--- config.mk ---
export PLATFORM = asap7
export DESIGN_NAME = enemy_patrol
export DESIGN_NICKNAME = d
export VERILOG_FILES = /design/src/rtl/enemy_pkg.sv /design/src/rtl/enemy_patrol_tick_gen.sv /design/src/rtl/enemy_patrol.sv
export SDC_FILE = /design/constraint.sdc
export NUM_CORES = 1
export LEC_CHECK = 0
export ABC_CLOCK_PERIOD_IN_PS = 615
export BUFFER_PORTS_ARGS = -buffer_cell BUFx2_ASAP7_75t_R
export CAP_MARGIN = 5
export CORE_MARGIN = 0.5
export CORE_UTILIZATION = 41
export CORNER = TC
export CTS_CLUSTER_SIZE = 28
export DETAILED_ROUTE_END_ITERATION = 8
export GPL_TIMING_DRIVEN = 0
export SYNTH_ARGS = -nofsm -noshare
export SYNTH_HDL_FRONTEND = slang
export SYNTH_HIERARCHICAL = 1
export SYNTH_MINIMUM_KEEP_SIZE = 0
export SYNTH_SLANG_ARGS = --single-unit
--- constraint.sdc ---
# times in ps, capacitances in fF
create_clock -name sys_clk -period 615 [get_ports sys_clk]
set_input_delay 92.25 -clock sys_clk [delete_from_list [all_inputs] [get_ports sys_clk]]
set_output_delay 92.25 -clock sys_clk [all_outputs]
set_load 3 [all_outputs]
--- src/rtl/enemy_pkg.sv ---
// enemy_pkg: state encoding and player hitbox shared by enemy objects
package enemy_pkg;
  typedef enum logic [1:0] {WALK_L, WALK_R, SQUASH, DEAD} state_t;
  localparam int CHAR_W = 12;
  localparam int CHAR_H = 12;
endpackage

--- src/rtl/enemy_patrol_tick_gen.sv ---
// tick_gen: free-running divider emitting a one-cycle tick every DIV cycles
module tick_gen #(
  parameter int DIV = 2_000_000
) (
  input  logic sys_clk,
  input  logic RST,
  output logic tick
);
  localparam int CW = $clog2(DIV);
  logic [CW-1:0] r_cnt;
  assign tick = r_cnt == CW'(DIV - 1);
  always_ff @(posedge sys_clk)
    r_cnt <= (RST || tick) ? '0 : r_cnt + CW'(1);
endmodule

--- src/rtl/enemy_patrol.sv ---
// enemy_patrol: patrolling enemy with stomp kill, squash phase, despawn and respawn
module enemy_patrol
  import enemy_pkg::*;
#(
  parameter int X_INIT       = 112,
  parameter int Y_INIT       = 366,
  parameter int PATROL_LEN   = 100,
  parameter int STEP         = 1,
  parameter int TICK_DIV     = 2_000_000,
  parameter int EN_W         = 12,
  parameter int EN_H         = 12,
  parameter int STOMP_BAND   = 4,
  parameter int SQUASH_TICKS = 5
) (
  input  logic       sys_clk,
  input  logic       RST,
  input  logic [9:0] char_X,
  input  logic [9:0] char_Y,
  input  logic       char_falling,
  input  logic [9:0] bg_pos,
  input  logic       respawn,
  output logic [9:0] enemy_x,
  output logic [9:0] enemy_y,
  output logic       death,
  output logic       stomp,
  output logic       squashed,
  output logic       en
);
  localparam int LW = $clog2(PATROL_LEN + 1);
  localparam int SW = $clog2(SQUASH_TICKS + 1);
  localparam logic [LW-1:0] LEG_MAX = LW'(PATROL_LEN - 1);
  localparam logic [SW-1:0] SQ_MAX  = SW'(SQUASH_TICKS - 1);

  if (X_INIT < PATROL_LEN * STEP || PATROL_LEN < 1 || STEP < 1 || STEP > 15 || TICK_DIV < 2 || SQUASH_TICKS < 1)
    begin : g_bad_params
      $error("enemy_patrol: illegal parameter combination");
    end

  state_t        r_state;
  logic [9:0]    r_world_x;
  logic [LW-1:0] r_leg_cnt;
  logic [SW-1:0] r_squash_cnt;
  logic          r_death;
  logic          r_stomp;
  logic          w_tick;
  logic          w_restart;
  logic          w_walking;
  logic          w_overlap;
  logic          w_stomp;
  logic [10:0]   w_px;
  logic [10:0]   w_py;
  logic [10:0]   w_ex;
  logic [10:0]   w_ey;

  assign w_px = {1'b0, char_X};
  assign w_py = {1'b0, char_Y};
  assign w_ex = {1'b0, r_world_x};
  assign w_ey = 11'(Y_INIT);
  // 11-bit compares so boxes near 1023 never wrap into false overlaps
  assign w_overlap = (w_px < w_ex + 11'(EN_W)) && (w_ex < w_px + 11'(CHAR_W)) &&
                     (w_py < w_ey + 11'(EN_H)) && (w_ey < w_py + 11'(CHAR_H));
  assign w_stomp   = w_overlap && char_falling && (w_py + 11'(CHAR_H) <= w_ey + 11'(STOMP_BAND));
  assign w_walking = r_state == WALK_L || r_state == WALK_R;
  assign w_restart = RST || (r_state == DEAD && respawn);

  tick_gen #(.DIV(TICK_DIV)) u_tick (
    .sys_clk (sys_clk),
    .RST     (w_restart),
    .tick    (w_tick)
  );

  always_ff @(posedge sys_clk) begin
    if (w_restart) begin
      r_state      <= WALK_L;
      r_world_x    <= 10'(X_INIT);
      r_leg_cnt    <= '0;
      r_squash_cnt <= '0;
      r_death      <= 1'b0;
      r_stomp      <= 1'b0;
    end else begin
      r_stomp <= w_walking && w_stomp;
      r_death <= w_walking && w_overlap && !w_stomp;
      case (r_state)
        WALK_L, WALK_R: begin
          if (w_stomp) begin
            r_state      <= SQUASH;
            r_squash_cnt <= '0;
          end else if (w_tick) begin
            r_world_x <= r_state == WALK_L ? r_world_x - 10'(STEP) : r_world_x + 10'(STEP);
            r_leg_cnt <= r_leg_cnt == LEG_MAX ? '0 : r_leg_cnt + LW'(1);
            if (r_leg_cnt == LEG_MAX) r_state <= r_state == WALK_L ? WALK_R : WALK_L;
          end
        end
        SQUASH: begin
          if (w_tick && r_squash_cnt == SQ_MAX) r_state <= DEAD;
          else if (w_tick) r_squash_cnt <= r_squash_cnt + SW'(1);
        end
        default: ;
      endcase
    end
  end

  assign enemy_x  = r_world_x - bg_pos;
  assign enemy_y  = 10'(Y_INIT);
  assign death    = r_death;
  assign stomp    = r_stomp;
  assign squashed = r_state == SQUASH;
  assign en       = r_state != DEAD;
endmodule

Word level (Yosys, flattened, before mapping)
Cells that the tools add are included.

Flip-flop bits (word level): 45. Input port bits: 34. Output and inout bits: 24. Word-level logic and storage cells: 67.

Add/subtract/negate cells: 9. Order comparisons: 5. Equality and inequality tests: 13. Mux-type cells: 12. Bitwise logic cells: 1. Reduce and logical (&&, ||, !) cells: 20.

Operators by type and width (number): adder 10 x 4 -> 11 bit (second input constant) (3); < comparator 10 x 11 -> 1 bit (2); adder 21 x 1 -> 21 bit (second input constant) (1); == test 21 bit (second input constant) (1); less-or-equal comparator 11 x 9 -> 1 bit (second input constant) (1); < comparator 9 x 11 -> 1 bit (first input constant) (1); adder 10 x 1 -> 10 bit (second input constant) (1); logical AND 1 bit (10); < comparator 10 x 9 -> 1 bit (second input constant) (1); 2-to-1 mux 10 bit (1); subtractor 10 x 1 -> 10 bit (second input constant) (1); subtractor 10 bit (1); 2-to-1 mux 3 bit (3); 2-to-1 mux 2 bit (4); AND reduction 4 bit (2); adder 7 x 1 -> 7 bit (second input constant) (1); == test 7 bit (second input constant) (1); 2-to-1 mux 7 bit (1); != test 2 bit (second input constant) (3); one-hot mux 3 bit (2 select lines) (1); == test 2 bit (second input constant) (2); != test 2 x 1 -> 1 bit (second input constant) (2); one-hot mux 2 bit (2 select lines) (1); adder 3 x 1 -> 3 bit (second input constant) (1); 12 further kinds (14).

Depth between registers and ports, before layout
Gate-level depths: netlist of the first run.

Depth after elaboration: 9. Mapped depth: 14. Mapped depth without buffers: 14.

Hierarchy
Netlist of the first run, hierarchy kept.

Modules (own cells, without submodules): enemy_patrol (times used 1, cells each 323, area an instance 38.345 um2, seq. area each 6.998 um2); tick_gen (times used 1, cells each 102, area an instance 14.770 um2, seq. area each 6.124 um2).

Worst setup path before layout of the first run
Ideal clock, no wire load.

Path type: input -> output. From: input bg_pos[0]. To: output enemy_x[9]. Arrival: 429.6 ps. Data required time: 522.8 ps. Path slack: 93.1 ps. Cell stages on the path: 14. Buffers on the path: 0. Path through: AND2x2 -> FAx1 -> INVx1 -> FAx1 -> INVx1 -> FAx1 -> INVx1 -> FAx1 -> INVx1 -> MAJx2 -> MAJx2 -> MAJx2 -> MAJx2 -> XNOR2x2.

Cells in the longest elaborated chain, start to end: 1.

Ends and longest elaborated chain: from (decl) (line enemy_patrol.sv:20) `input logic [9:0] bg_pos,`; subtractor 10 bit (line enemy_patrol.sv:103) `assign enemy_x = r_world_x - bg_pos;`; to (decl) (line enemy_patrol.sv:22) `output logic [9:0] enemy_x,`.

Every way passes these cells.

Worst setup path in the final report of the first run
From: register r_world_x[0]. To: output enemy_x[9].

Cells in the longest elaborated chain, start to end: 1.

Ends and longest elaborated chain: from (decl) (line enemy_patrol.sv:40) `logic [9:0] r_world_x;`; from (signal assigned) (line enemy_patrol.sv:75) `r_world_x <= 10'(X_INIT);`; from (signal assigned) (line enemy_patrol.sv:89) `r_world_x <= r_state == WALK_L ? r_world_x - 10'(STEP) : r_world_x + 10'(STEP);`; subtractor 10 bit (line enemy_patrol.sv:103).

Every way passes these cells.

==> results of run 1 <==
cells by family (layout without fill, tap and decap cells):
logic type	count (synthesis)	after routing	share of synthesized area, %
adder cells (fa/ha/maj)	17	17	5.02
other	2	10	0.165
AND/OR/NAND/NOR	152	152	26.8
buffers and inverters	79	135	9.00
XOR/XNOR	36	36	10.9
AO/OA/AOI/OAI	94	94	23.3
flip-flops	45	45	24.7
sequential cells by signal (all words and copies together), names as in the netlist:
name / count
stomp: 1
r_world_x: 10
u_tick/r_cnt: 21
r_leg_cnt: 7
r_squash_cnt: 3
r_state: 2
death: 1
final timing paths:
| check | from | end | slack [ps] |
|---|---|---|---|
| max | r_world_x[0] | enemy_x[9] | 27 |
| max reg2reg | r_state[1] | r_world_x[9] | 87 |
| min reg2reg | r_leg_cnt[6] | r_leg_cnt[6] | 61 |
| min | r_leg_cnt[6] | r_leg_cnt[6] | 61 |
per-stage QoR:
stage / total power [µW] / util [%] / instances / worst slack [ps] / instance area [µm²]
floorplan: 113 / - / 433 / 93.1 / 53.5
global placement: 122 / 46.1 / 563 / 42.1 / 59.3
detailed placement: 122 / 46.1 / 563 / 35.5 / 59.3
CTS: 166 / 46.7 / 571 / 18.2 / 60.1
global route: 170 / 46.8 / 573 / 0.561 / 60.2
finish: 165 / 46.8 / 573 / 27.2 / 60.2
routing by layer:
layer / GRT usage, % / up-vias
M1: - / 1597
M2: 19.9 / 2156
M3: 15.8 / 167
M4: 1.92 / 33
M5: 1.19 / 0
M6: 0 / 0
M7: 0 / -
what timing repair did:
action	CTS	global route
pin swaps	0	1
hold endpoints to repair	0	0
setup buffers	1	2
resized for setup	0	1
setup endpoints to repair	1	1
area by class of cell:
cell class	count	area share (%)
buffer	31	4.45
tie	10	0.726
multi-input combinational	299	58.3
sequential	45	21.8
tap	84	4.07
inverter	48	3.48
timing repair buffer	49	6.00
clock buffer	7	1.16
where the power goes:
group	switching (µW)	internal (µW)
combinational	15.4	16.1
sequential	0.610	86.6
clock	27.0	19.4
synthesized netlist by cell type, types with 5 or more instances:
library cell,count
INVx1,48
DFFHQNx1,45
OR3x1,32
XNOR2x2,27
BUFx2,22
AND3x1,21
NOR2x1,21
OR4x1,16
AND2x2,15
AO21x1,15
NAND2x1,15
AOI21x1,12
OA21x2,12
OAI21x1,12
MAJx2,11
OR5x1,9
AO31x2,8
OA211x2,7
OR2x2,7
XOR2x2,7
AOI211x1,6
FAx1,6
AND4x1,5
BUFx6f,5
==> out/results.txt, run 1 <==
The synthesized netlist occupies a cell area of 53.1 µm². Entering global routing, the biggest net connects 13 pins. The number of clock buffers added by TritonCTS is 5. Summing all flip-flop and latch instances after layout gives 13.1 µm².

The number of cells on the critical path came out at 15. The final setup TNS is 0 ps, and the buffering stage count on the worst path with inverters included is 5. The first detailed-routing pass took 4 iterations. The number of primary I/O pins was 58; the achievable frequency was 1700 MHz.

The power per cell area works out to 2740 nW/µm². Sequential cells were found to cover 24.7% of the synthesized design area. In this run the standard cell core region covers 129 µm².

The count of yosys warnings during synthesis is 33, and the critical path's largest stage delay is 60 ps. Yosys attributes the largest share of cell area to DFFHQNx1, XNOR2x2, OR3x1. The floorplan step defined a die boundary enclosing 153 µm².

The kind of critical path is reg -> out. The max-slew headroom at the worst pin was 63.6%; the count of state elements after synthesis was 45. Clock-pin slew of the registers on the worst-case setup and hold paths: 25 ps. Clock insertion delay at the later pin of the skew report: 57 ps. The top cell types in the final layout, fill and taps aside, are BUFx2, INVx1, DFFHQNx1, OR3x1, XNOR2x2.

The wire-length estimate of the detail-placed layout is 749 µm. Averaged over all synthesized cells, the footprint is 0.125 µm². The run finished with clean final reports. STA classifies the critical path startpoint as a flop. Walking the worst path, the cells encountered are AND2x2, FAx1, INVx1, FAx1, INVx1, FAx1, INVx1, FAx1, INVx1, MAJx2, MAJx2, MAJx2, MAJx2, XNOR2x2, BUFx2. Static leakage: 0.0549 µW. The run gives 0 as the max capacitance violation total.

The area added between synthesis and finish works out to 13.4%. The worst path in the final design needs a cycle of 588 ps, including I/O delays and setup. The tightest hold path in the finished design has a slack of 60.5 ps. The library cell contributing the largest single delay on the critical path was DFFHQNx1. 0 antenna diodes ended up in the layout. For this design, the sink count on the clock tree is 45. The run gives 0 as the remaining antenna violation count after routing. The tools report the buffer type at the clock tree root as BUFx4. The share of layout cells above drive strength 1 is 40.3%. No sink is reached through more buffers than the 2 on the longest clock path. In the routed design, unresolved DRC markers number 0.

In the synthesized netlist the dominant register cell turns out to be DFFHQNx1. The clock arrives with 3.24 ps of skew. The share of flip-flops with an asynchronous set or reset after synthesis is 0%. Highest routing layer actually used: M5. In this run, post-CTS hold repair placed 0 buffers.

The logs give 0 for the count of final hold-check violations and 984 µm for the total routed wirelength. The slew at the pin closest to its max-slew limit came out at 116 ps. After floorplanning, the core was divided into 42 placement rows. Measured along the x axis, the die boundary spans 12.4 µm. Of the available clock period, the critical path in the final layout requires 95.6%. The starting density of the core was 41.3%. The worst setup path is captured at an output port.

In the final layout, the multi-input gates occupy 35.1 µm². The final number of max-transition violations was 0; the distinct cell type count after synthesis was 42. Top cell type's share of synthesized area: 24.7%.

The number of cells traversed by the worst hold path works out to 1. After detailed routing, the wire length on M2 is 443 µm. TritonCTS built the clock tree. The logs give 3953 for the via count of the routed design and 0 for the number of failing setup endpoints in the final timing report. The critical-path maximum fanout works out to 2. The library cell used most frequently in the layout, excluding fill and tap cells, is BUFx2. After the last flow step, the layout net total stands at 529. After the first detailed-routing iteration, the DRC count stood at 89. Setup repair after global routing left no endpoint under its margin. At the worst endpoint, the required time is 523 ps. Summed over all nets, wire length on M4 after detailed routing comes to 62 µm.

Among cell families on the critical path, the largest total delay comes from adder cells. The count of buffers added on input and output ports is 46. The gate count after technology mapping came out at 425.

Data on the critical path arrives at its endpoint at 496 ps. Dividing the detail-routed wire length by the instance count gives 1.72 µm. The largest voltage drop on the vdd net is 0.862 mV, and the first-pass GRT wire length is 1.62 mm. Routability-driven placement finished with a final weighted congestion of 0.523. The synthesized design spends more area on one cell type than any other, namely DFFHQNx1.

The global-route usage over all layers is 8.01%. The average via count per standard cell was 6.90. For the count of filler cells inserted in the layout, the log shows 705. The run gives 3609 as the via count of the first global-routing pass. Summed over all layers, the global routing overflow is 0. The min-delay analysis places its worst path in the category reg -> reg. The H-tree depth reported by CTS was 2. The routed length on M3 is 461 µm, and the height of the chip is 12.4 µm. The number of cells on the worst reg-to-reg path was 12.
No activity file was read; power rests on OpenSTA's default activity.
==> run 2, diff against run 1 <==
BUFFER_PORTS_ARGS = -buffer_cell BUFx4_ASAP7_75t_R   (was -buffer_cell BUFx2_ASAP7_75t_R)
REMOVE_ABC_BUFFERS = 1   (was unset)
==> run 2 against run 1 <==
Effect of this change: routed wire length fell by 6.7%; register-to-register slack worse by 57 ps; count of clock-buffer cells in the layout rose by 1; flip-flop and latch count is the same; critical endpoint unchanged.
==> out/results.txt, run 2 (same netlist as run 1, synthesis figures left out) <==
The worst setup skew after layout is 3.27 ps (was 3.24 ps). The average detailed-routed wire length per instance is 1.68 µm (was 1.72 µm), and the total routed wirelength is 918 µm (was 984 µm). The logs give 0 (unchanged) for the number of failing setup endpoints in the final timing report and 46.0% (was 46.8%) for the core utilization of the finished layout. The iteration-0 DRC count of the detailed router was 80 (was 89). The placed wire-length estimate after detailed placement is 684 µm (was 749 µm), and the post-route DRC violation count is 0 (unchanged).

Register with the most flip-flops: u_tick/r_cnt (unchanged). Number of primary I/O pins: 58 (unchanged). Ordered cell list for the critical path: AND2x2, FAx1, INVx1, FAx1, INVx1, FAx1, INVx1, FAx1, INVx1, MAJx2, MAJx2, MAJx2, MAJx2, XNOR2x2, BUFx4f (was AND2x2, FAx1, INVx1, FAx1, INVx1, FAx1, INVx1, FAx1, INVx1, MAJx2, MAJx2, MAJx2, MAJx2, XNOR2x2, BUFx2).

H-tree depth reported by CTS: 2 (unchanged). The flow ran to the end, and the final reports show no timing, DRC or antenna violations. The critical path data arrival time is 495 ps (was 496 ps).

The count of filler cells inserted in the layout was 674 (was 705); the post-layout minimum cycle time was 587 ps (was 588 ps). The starting density of the core came out at 41.3% (unchanged). Non-filler instance count after layout: 545 (was 573). The run gives 0 (unchanged) as the remaining antenna violation count after routing. For the number of cell rows, the log shows 42 (unchanged). The portion of the clock cycle consumed by the worst path in the final layout was 95.5% (was 95.6%); the length of routed wiring on M2 was 410 µm (was 443 µm). The static leakage was 0.0525 µW (was 0.0549 µW); the via count of the routed design was 3811 (was 3953). Library cell contributing the largest single delay on the critical path: DFFHQNx1 (unchanged). The type of element launching the critical path is a flop (unchanged). The slew at the pin closest to its max-slew limit was 292 ps (was 116 ps); the number of buffers inserted for hold repair after clock tree synthesis was 0 (unchanged).

Power per cell area: 2820 nW/µm² (was 2740 nW/µm²). Count of input and output buffers: 47 (was 46). Commonest non-fill, non-tap cells in the layout: BUFx4, INVx1, DFFHQNx1, OR3x1, XNOR2x2 (was BUFx2, INVx1, DFFHQNx1, OR3x1, XNOR2x2).

The routability congestion estimate from global placement was 0.506 (was 0.523); the floorplan die area was 153 µm² (unchanged). The required arrival time at the worst endpoint was 523 ps (about the same). The height of the chip is 12.4 µm (unchanged), and the via count of the first global-routing pass is 3511 (was 3609).

Final setup TNS: 0 ps (unchanged). The classification of the worst-slack hold path was reg -> reg (unchanged). The buffering stage count on the worst path with inverters included was 5 (unchanged).

The maximum number of pins on one net before global-route repair was 26 (was 13); the largest voltage drop on the vdd net was 0.870 mV (was 0.862 mV). The tools report the total clock sinks as 45 (unchanged). The most common cell after layout, fill and taps aside is BUFx4 (was BUFx2).

The tools report the buffer type at the clock tree root as BUFx4 (unchanged). The logs give 129 µm² (unchanged) for the placeable core area and 8.69% (was 63.6%) for the max-slew headroom at the worst pin. The overflow left after global routing is 0 (unchanged), and the average via count per standard cell is 6.99 (was 6.90). For the number of buffers added by the clock tree synthesis step, the log shows 5 (unchanged).

The area added between synthesis and finish was 11.3% (was 13.4%); the first-pass GRT wire length was 1.53 mm (was 1.62 mm). The flip-flop count of the largest register after layout came out at 21 (unchanged). The clock tree buffer depth came out at 2 (unchanged). TritonCTS built the clock tree. Largest registers ranked by flip-flop count: u_tick/r_cnt: 21 flops, r_world_x: 10 flops, r_leg_cnt: 7 flops (unchanged). The critical-path maximum fanout is 2 (unchanged), and the total length of routed M4 wires is 56 µm (was 62 µm).

The tools report the final number of max-transition violations as 0 (unchanged). The critical path's largest stage delay is 57 ps (was 60 ps), and the overall die width is 12.4 µm (unchanged). The run gives 7.56% (was 8.01%) as the global-route usage over all layers. The run gives 57 ps (about the same) as the clock insertion delay at the later pin of the skew report. The placed instance count came out at 533 (was 563). The family of cells with the greatest summed delay on the critical path is adder cells (unchanged). The run gives 0 (unchanged) as the antenna diode count. The achievable frequency is 1700 MHz (about the same). The count of final hold-check violations was 0 (unchanged).

Clock-pin slew of the registers on the worst-case setup and hold paths: 24 ps (was 25 ps). The logs give 3 (was 4) for the detailed-routing iteration count for the pre-antenna-repair pass and 0 (unchanged) for the max capacitance violation total. The routed length on M3 was 430 µm (was 461 µm); the smallest hold slack was 60.0 ps (was 60.5 ps).

The endpoint class of the critical path is an output port (unchanged). The tools report the net count reported at finish as 500 (was 529). The share of layout cells above drive strength 1 works out to 36.4% (was 40.3%). The kind of critical path is reg -> out (unchanged).
run 2: layout make-up:
type | count | area [µm²] | area share (%)
clock buffer | 8 | 0.729 | 1.23
inverter | 48 | 2.10 | 3.55
multi-input combinational | 299 | 35.1 | 59.4
sequential | 45 | 13.1 | 22.2
tap | 84 | 2.45 | 4.14
tie | 10 | 0.437 | 0.740
timing repair buffer | 51 | 5.16 | 8.73
run 2: final timing paths:
path | startpoint | to | slack [ps] | cells past startpoint
setup / recovery | r_world_x[0] | enemy_x[9] | 28 | 15
setup reg to reg | r_state[1] | r_world_x[9] | 30 | 11
hold / removal | r_leg_cnt[6] | r_leg_cnt[6] | 60 | 1
hold reg to reg | r_leg_cnt[6] | r_leg_cnt[6] | 60 | 1
run 2: routing by layer:
layer / vias to the layer above / GRT usage, % / part of all wire (%)
M1: 1541 / - / -
M2: 2071 / 18.8 / 45
M3: 157 / 14.4 / 47
M4: 42 / 2.06 / 6.1
M5: 0 / 1.55 / 2.2
M6: 0 / 0 / 0
M7: - / 0 / 0
run 2: worst reg2reg max path: stages, from the launching register on:
cell and delay, ps:
DFFHQNx1 107, NAND2x1 78, INVx1 68, FAx1 57, INVx1 23, FAx1 60, AND4x1 45, INVx1 10
OR5x1 52, AND2x2 25, OR4x1 37, AND3x1 20
run 2: where the power goes:
| group | leakage (µW) | internal, µW | switching, µW |
|---|---|---|---|
| registers | 0.00983 | 86.6 | 0.839 |
| clock network | 0.000801 | 19.6 | 27.3 |
| logic | 0.0418 | 17.7 | 14.6 |
| total | 0.0525 | 124 | 42.7 |
run 2: through the flow:
step,setup slack [ps],area [µm²],power [µW]
6_report,27.7,59.1,167
3_3_place_gp,25.3,58.0,123
3_5_place_dp,20.9,58.0,123
2_1_floorplan,85.1,50.8,111
4_1_cts,12.4,58.8,167
5_1_grt,-1.66,59.1,172
run 2: timing repair:
action                                 4_1_cts  5_1_grt
setup endpoints to repair                    1        1
gates resized for setup                      0        1
endpoints found under the hold margin        0        0
pin swaps                                    0        1
setup buffers                                1        3
==> run 3, diff against run 2 <==
ABC_AREA = 1   (was unset)
==> run 3 against run 2 <==
Effect of this change: maximum frequency up 1.2%; critical path depth is 1 lower; non-clock buffer count fell by 1; final area is 19% higher; die area is 19% higher; flip-flop and latch count unchanged; first-iteration DRC count fell by 24%; clock power increased by 9.0%; combinational power grew 15%; cell count grew 23%; synthesized area is 21% higher; largest cell class unchanged; largest power group unchanged.
==> out/results.txt, run 3 <==
The clock tree buffer depth is 2 (unchanged). The sequential share of power is 49.8% (was 52.5%), and the overall die width is 13.5 µm (was 12.4 µm). The count of filler cells inserted in the layout is 844 (was 674), and the slew at the pin closest to its max-slew limit is 248 ps (was 292 ps). The tools report the net count reported at finish as 621 (was 500).

The main flop type after synthesis is DFFHQNx1 (unchanged). The cell type with the highest aggregate area in the netlist was DFFHQNx1 (unchanged). Classification of the worst-slack hold path: reg -> reg (unchanged). The clock-pin slew of the registers on the worst-case setup and hold paths is 27 ps (was 24 ps), and the top cell type's share of synthesized area is 20.5% (was 24.7%).

The logs give 58 ps (was 57 ps) for the clock insertion delay at the later pin of the skew report and 50.7 ps (was 20.9 ps) for the worst slack after detailed placement. The average cell area after synthesis is 0.118 µm² (was 0.125 µm²), and the total routed wirelength is 963 µm (was 918 µm). Post-route DRC violation count: 0 (unchanged). The buffer type at the clock tree root is BUFx4 (unchanged).

The most common cell after layout, fill and taps aside was INVx1 (was BUFx4). The logs give 182 µm² (was 153 µm²) for the floorplan die area and 127 µW (was 124 µW) for the internal power of the cells. The share of flip-flops with an asynchronous set or reset after synthesis was 0% (unchanged); the average via count per standard cell was 6.04 (was 6.99). The endpoint class of the critical path is an output port (unchanged).

The tools report the via count of the first global-routing pass as 4140 (was 3511). The register with the most flip-flops was u_tick/r_cnt (unchanged). The logs give 545 (was 425) for the gate count after technology mapping and 0 (unchanged) for the final number of max-transition violations. Count of input and output buffers: 47 (unchanged). The final setup TNS is 0 ps (unchanged). TritonCTS built the clock tree. The area added between synthesis and finish was 9.60% (was 11.3%). Overflow left after global routing: 0 (unchanged). Commonest non-fill, non-tap cells in the layout: INVx1, NOR2x1, NAND2x1, BUFx4, DFFHQNx1 (was BUFx4, INVx1, DFFHQNx1, OR3x1, XNOR2x2). The tools report the end of the worst register-to-register path as r_leg_cnt[1] (was r_world_x[9]). The post-layout minimum cycle time was 580 ps (was 587 ps); the maximum number of pins on one net before global-route repair was 23 (was 26). The tools report the global-route usage over all layers as 6.88% (was 7.56%). For the combinational group share of total power, the log shows 21.1% (was 19.4%). The flow ran to the end, and the final reports show no timing, DRC or antenna violations.

The kind of critical path is reg -> out (unchanged). The count of final hold-check violations was 0 (unchanged); the max capacitance violation total was 0 (unchanged). The run gives 20.5% (was 24.7%) as the sequential area share after synthesis.

The cell occurring most often along the worst timing path is FAx1. For the detailed-routing iteration count for the pre-antenna-repair pass, the log shows 3 (unchanged). Switching power: 48.6 µW (was 42.7 µW). The hold-critical path endpoint is u_tick/r_cnt[5] (was r_leg_cnt[6]). The logs give 0.537 (was 0.506) for the routability congestion estimate from global placement and 154 µm² (was 129 µm²) for the placeable core area. Worst setup skew after layout: 3.73 ps (was 3.27 ps).

For the via count of the routed design, the log shows 4065 (was 3811). The tools report the remaining antenna violation count after routing as 0 (unchanged). The count of state elements after synthesis was 45 (unchanged); the achievable frequency was 1720 MHz (was 1700 MHz). Critical path's largest stage delay: 68 ps (was 57 ps). Ordered cell list for the critical path: AND2x2, FAx1, INVx1, FAx1, INVx1, FAx1, INVx1, FAx1, AOI211x1, AOI21x1, NAND2x1, AO22x1, XOR2x2, BUFx4 (was AND2x2, FAx1, INVx1, FAx1, INVx1, FAx1, INVx1, FAx1, INVx1, MAJx2, MAJx2, MAJx2, MAJx2, XNOR2x2, BUFx4f). The number of buffers added by the clock tree synthesis step was 5 (unchanged); the critical-path maximum fanout was 5 (was 2).

The number of cells on the worst reg-to-reg path works out to 13 (was 11). The share of layout cells above drive strength 1 is 28.6% (was 36.4%), and the post-route worst setup slack is 34.6 ps (was 27.7 ps). Family of cells with the greatest summed delay on the critical path: adder cells (unchanged). The tools report the worst flop-to-flop path startpoint as r_world_x[6] (was r_state[1]). The critical hold path startpoint was u_tick/r_cnt[5] (was r_leg_cnt[6]). Largest registers ranked by flip-flop count: u_tick/r_cnt: 21 flops, r_world_x: 10 flops, r_leg_cnt: 7 flops (unchanged). The total clock sinks is 45 (unchanged).

The fraction of power spent switching nets is 27.7% (was 25.6%), and the flip-flop count of the largest register after layout is 21 (unchanged). First-pass GRT wire length: 1.66 mm (was 1.53 mm). Iteration-0 DRC count of the detailed router: 61 (was 80). H-tree depth reported by CTS: 2 (unchanged). The most instantiated library cell after synthesis is INVx1 (unchanged).

The power per cell area is 2500 nW/µm² (was 2820 nW/µm²), and the number of failing setup endpoints in the final timing report is 0 (unchanged). The library cell contributing the largest single delay on the critical path was DFFHQNx1 (unchanged). The logs give 58 (unchanged) for the number of primary I/O pins and 41 (was 42) for the distinct cell type count after synthesis. The type of element launching the critical path was a flop (unchanged). The required arrival time at the worst endpoint is 523 ps (about the same). The tools report the static leakage as 0.0623 µW (was 0.0525 µW). For the placed wire-length estimate after detailed placement, the log shows 785 µm (was 684 µm). Cell types with the highest counts after synthesis: INVx1, NOR2x1, NAND2x1 (was INVx1, DFFHQNx1, OR3x1). Synth area leaders: DFFHQNx1, XOR2x2, NOR2x1 (was DFFHQNx1, XNOR2x2, OR3x1). For the post-cts repair resize count, the log shows 0 (unchanged). The height of the chip was 13.5 µm (was 12.4 µm).

The tools report the antenna diode count as 0 (unchanged). Starting density of the core: 41.6% (was 41.3%). The number of cell rows was 46 (was 42). The run gives 488 ps (was 495 ps) as the critical path data arrival time.

The portion of the clock cycle consumed by the worst path in the final layout is 94.4% (was 95.5%). The fraction of power consumed by the clock network came out at 29.1% (was 28.1%). The count of yosys warnings during synthesis was 33 (unchanged); the synthesized cell area was 64.1 µm² (was 53.1 µm²). The largest voltage drop on the vdd net is 1.05 mV (was 0.870 mV). The tools report the max-slew headroom at the worst pin as 22.5% (was 8.69%).

The number of cells traversed by the worst hold path was 2 (was 1); the buffering stage count on the worst path with inverters included was 4 (was 5). The average detailed-routed wire length per instance came out at 1.43 µm (was 1.68 µm). For the flop-to-flop setup slack, the log shows 64 ps (was 30 ps).
==> run 3: how the worst max path moves through the flow <==
stage | start | end | cells after the start
after global routing | r_world_x[0] | enemy_x[9] | 14
after global placement | bg_pos[0] | enemy_x[9] | 15
after floorplan | bg_pos[0] | enemy_x[9] | 13
after CTS | r_world_x[0] | enemy_x[9] | 14
final | r_world_x[0] | enemy_x[9] | 14
after detailed placement | bg_pos[0] | enemy_x[9] | 15
==> run 3: cell type report <==
cell class | count | area (µm²) | area share [%]
clock buffers | 6 | 0.714 | 1.02
clock inverters | 1 | 0.0729 | 0.104
inverters | 82 | 3.67 | 5.23
multi-input cells | 387 | 44.5 | 63.3
flip-flops and latches | 45 | 13.1 | 18.7
well taps | 92 | 2.68 | 3.82
tie cells | 10 | 0.437 | 0.623
repair buffers | 50 | 5.06 | 7.20
==> run 3: tightest hold or removal path: cells and delay by family, from the launching register on <==
kind / cells / cell delay, ps
AND/OR/NAND/NOR: 2 / 26
flip-flops: 1 / 62
==> run 3: power by group through the flow <==
stage	registers [µW]	clock network, µW	logic [µW]
global placement	91.0	0	36.9
floorplan	91.0	0	24.4
CTS	87.2	52.5	37.3
detailed placement	91.0	0	37.3
finish	87.3	51.0	37.0
global route	87.3	54.9	38.8
==> run 3: logic make-up after synthesis <==
group                    after synthesis  share of synthesized area [%]
AO/OA/AOI/OAI                        114                           20.1
XOR/XNOR                              52                           13.1
adder cells (fa/ha/maj)                7                           2.12
buffers and inverters                111                           9.99
flip-flops                            45                           20.5
other                                  2                          0.136
AND/OR/NAND/NOR                      214                           34.2
==> run 3: metrics by stage <==
stage | power, µW | cell area [µm²] | hold WS (ps) | util, % | std cells
finish | 175 | 70.2 | 72.1 | 45.5 | 673
global route | 181 | 70.2 | 74.4 | 45.5 | 673
CTS | 177 | 70.0 | 71.7 | 45.4 | 670
detailed placement | 128 | 69.2 | 72.0 | 44.9 | 663
global placement | 128 | 69.2 | 70.8 | 44.9 | 663
floorplan | 115 | 61.7 | 68.1 | - | 524
==> run 3: metal layers <==
layer | global-route usage [%] | up-vias | wire length [µm]
M7 | 0 | - | 0
M6 | 0 | 0 | 0
M5 | 1.98 | 0 | 31
M4 | 1.39 | 43 | 35
M3 | 15.5 | 101 | 517
M2 | 14.2 | 2186 | 379
M1 | - | 1735 | -
==> run 3: what timing repair did <==
item	CTS	global route
hold buffers	0	0
setup buffers	0	3
endpoints found under the setup margin	0	1
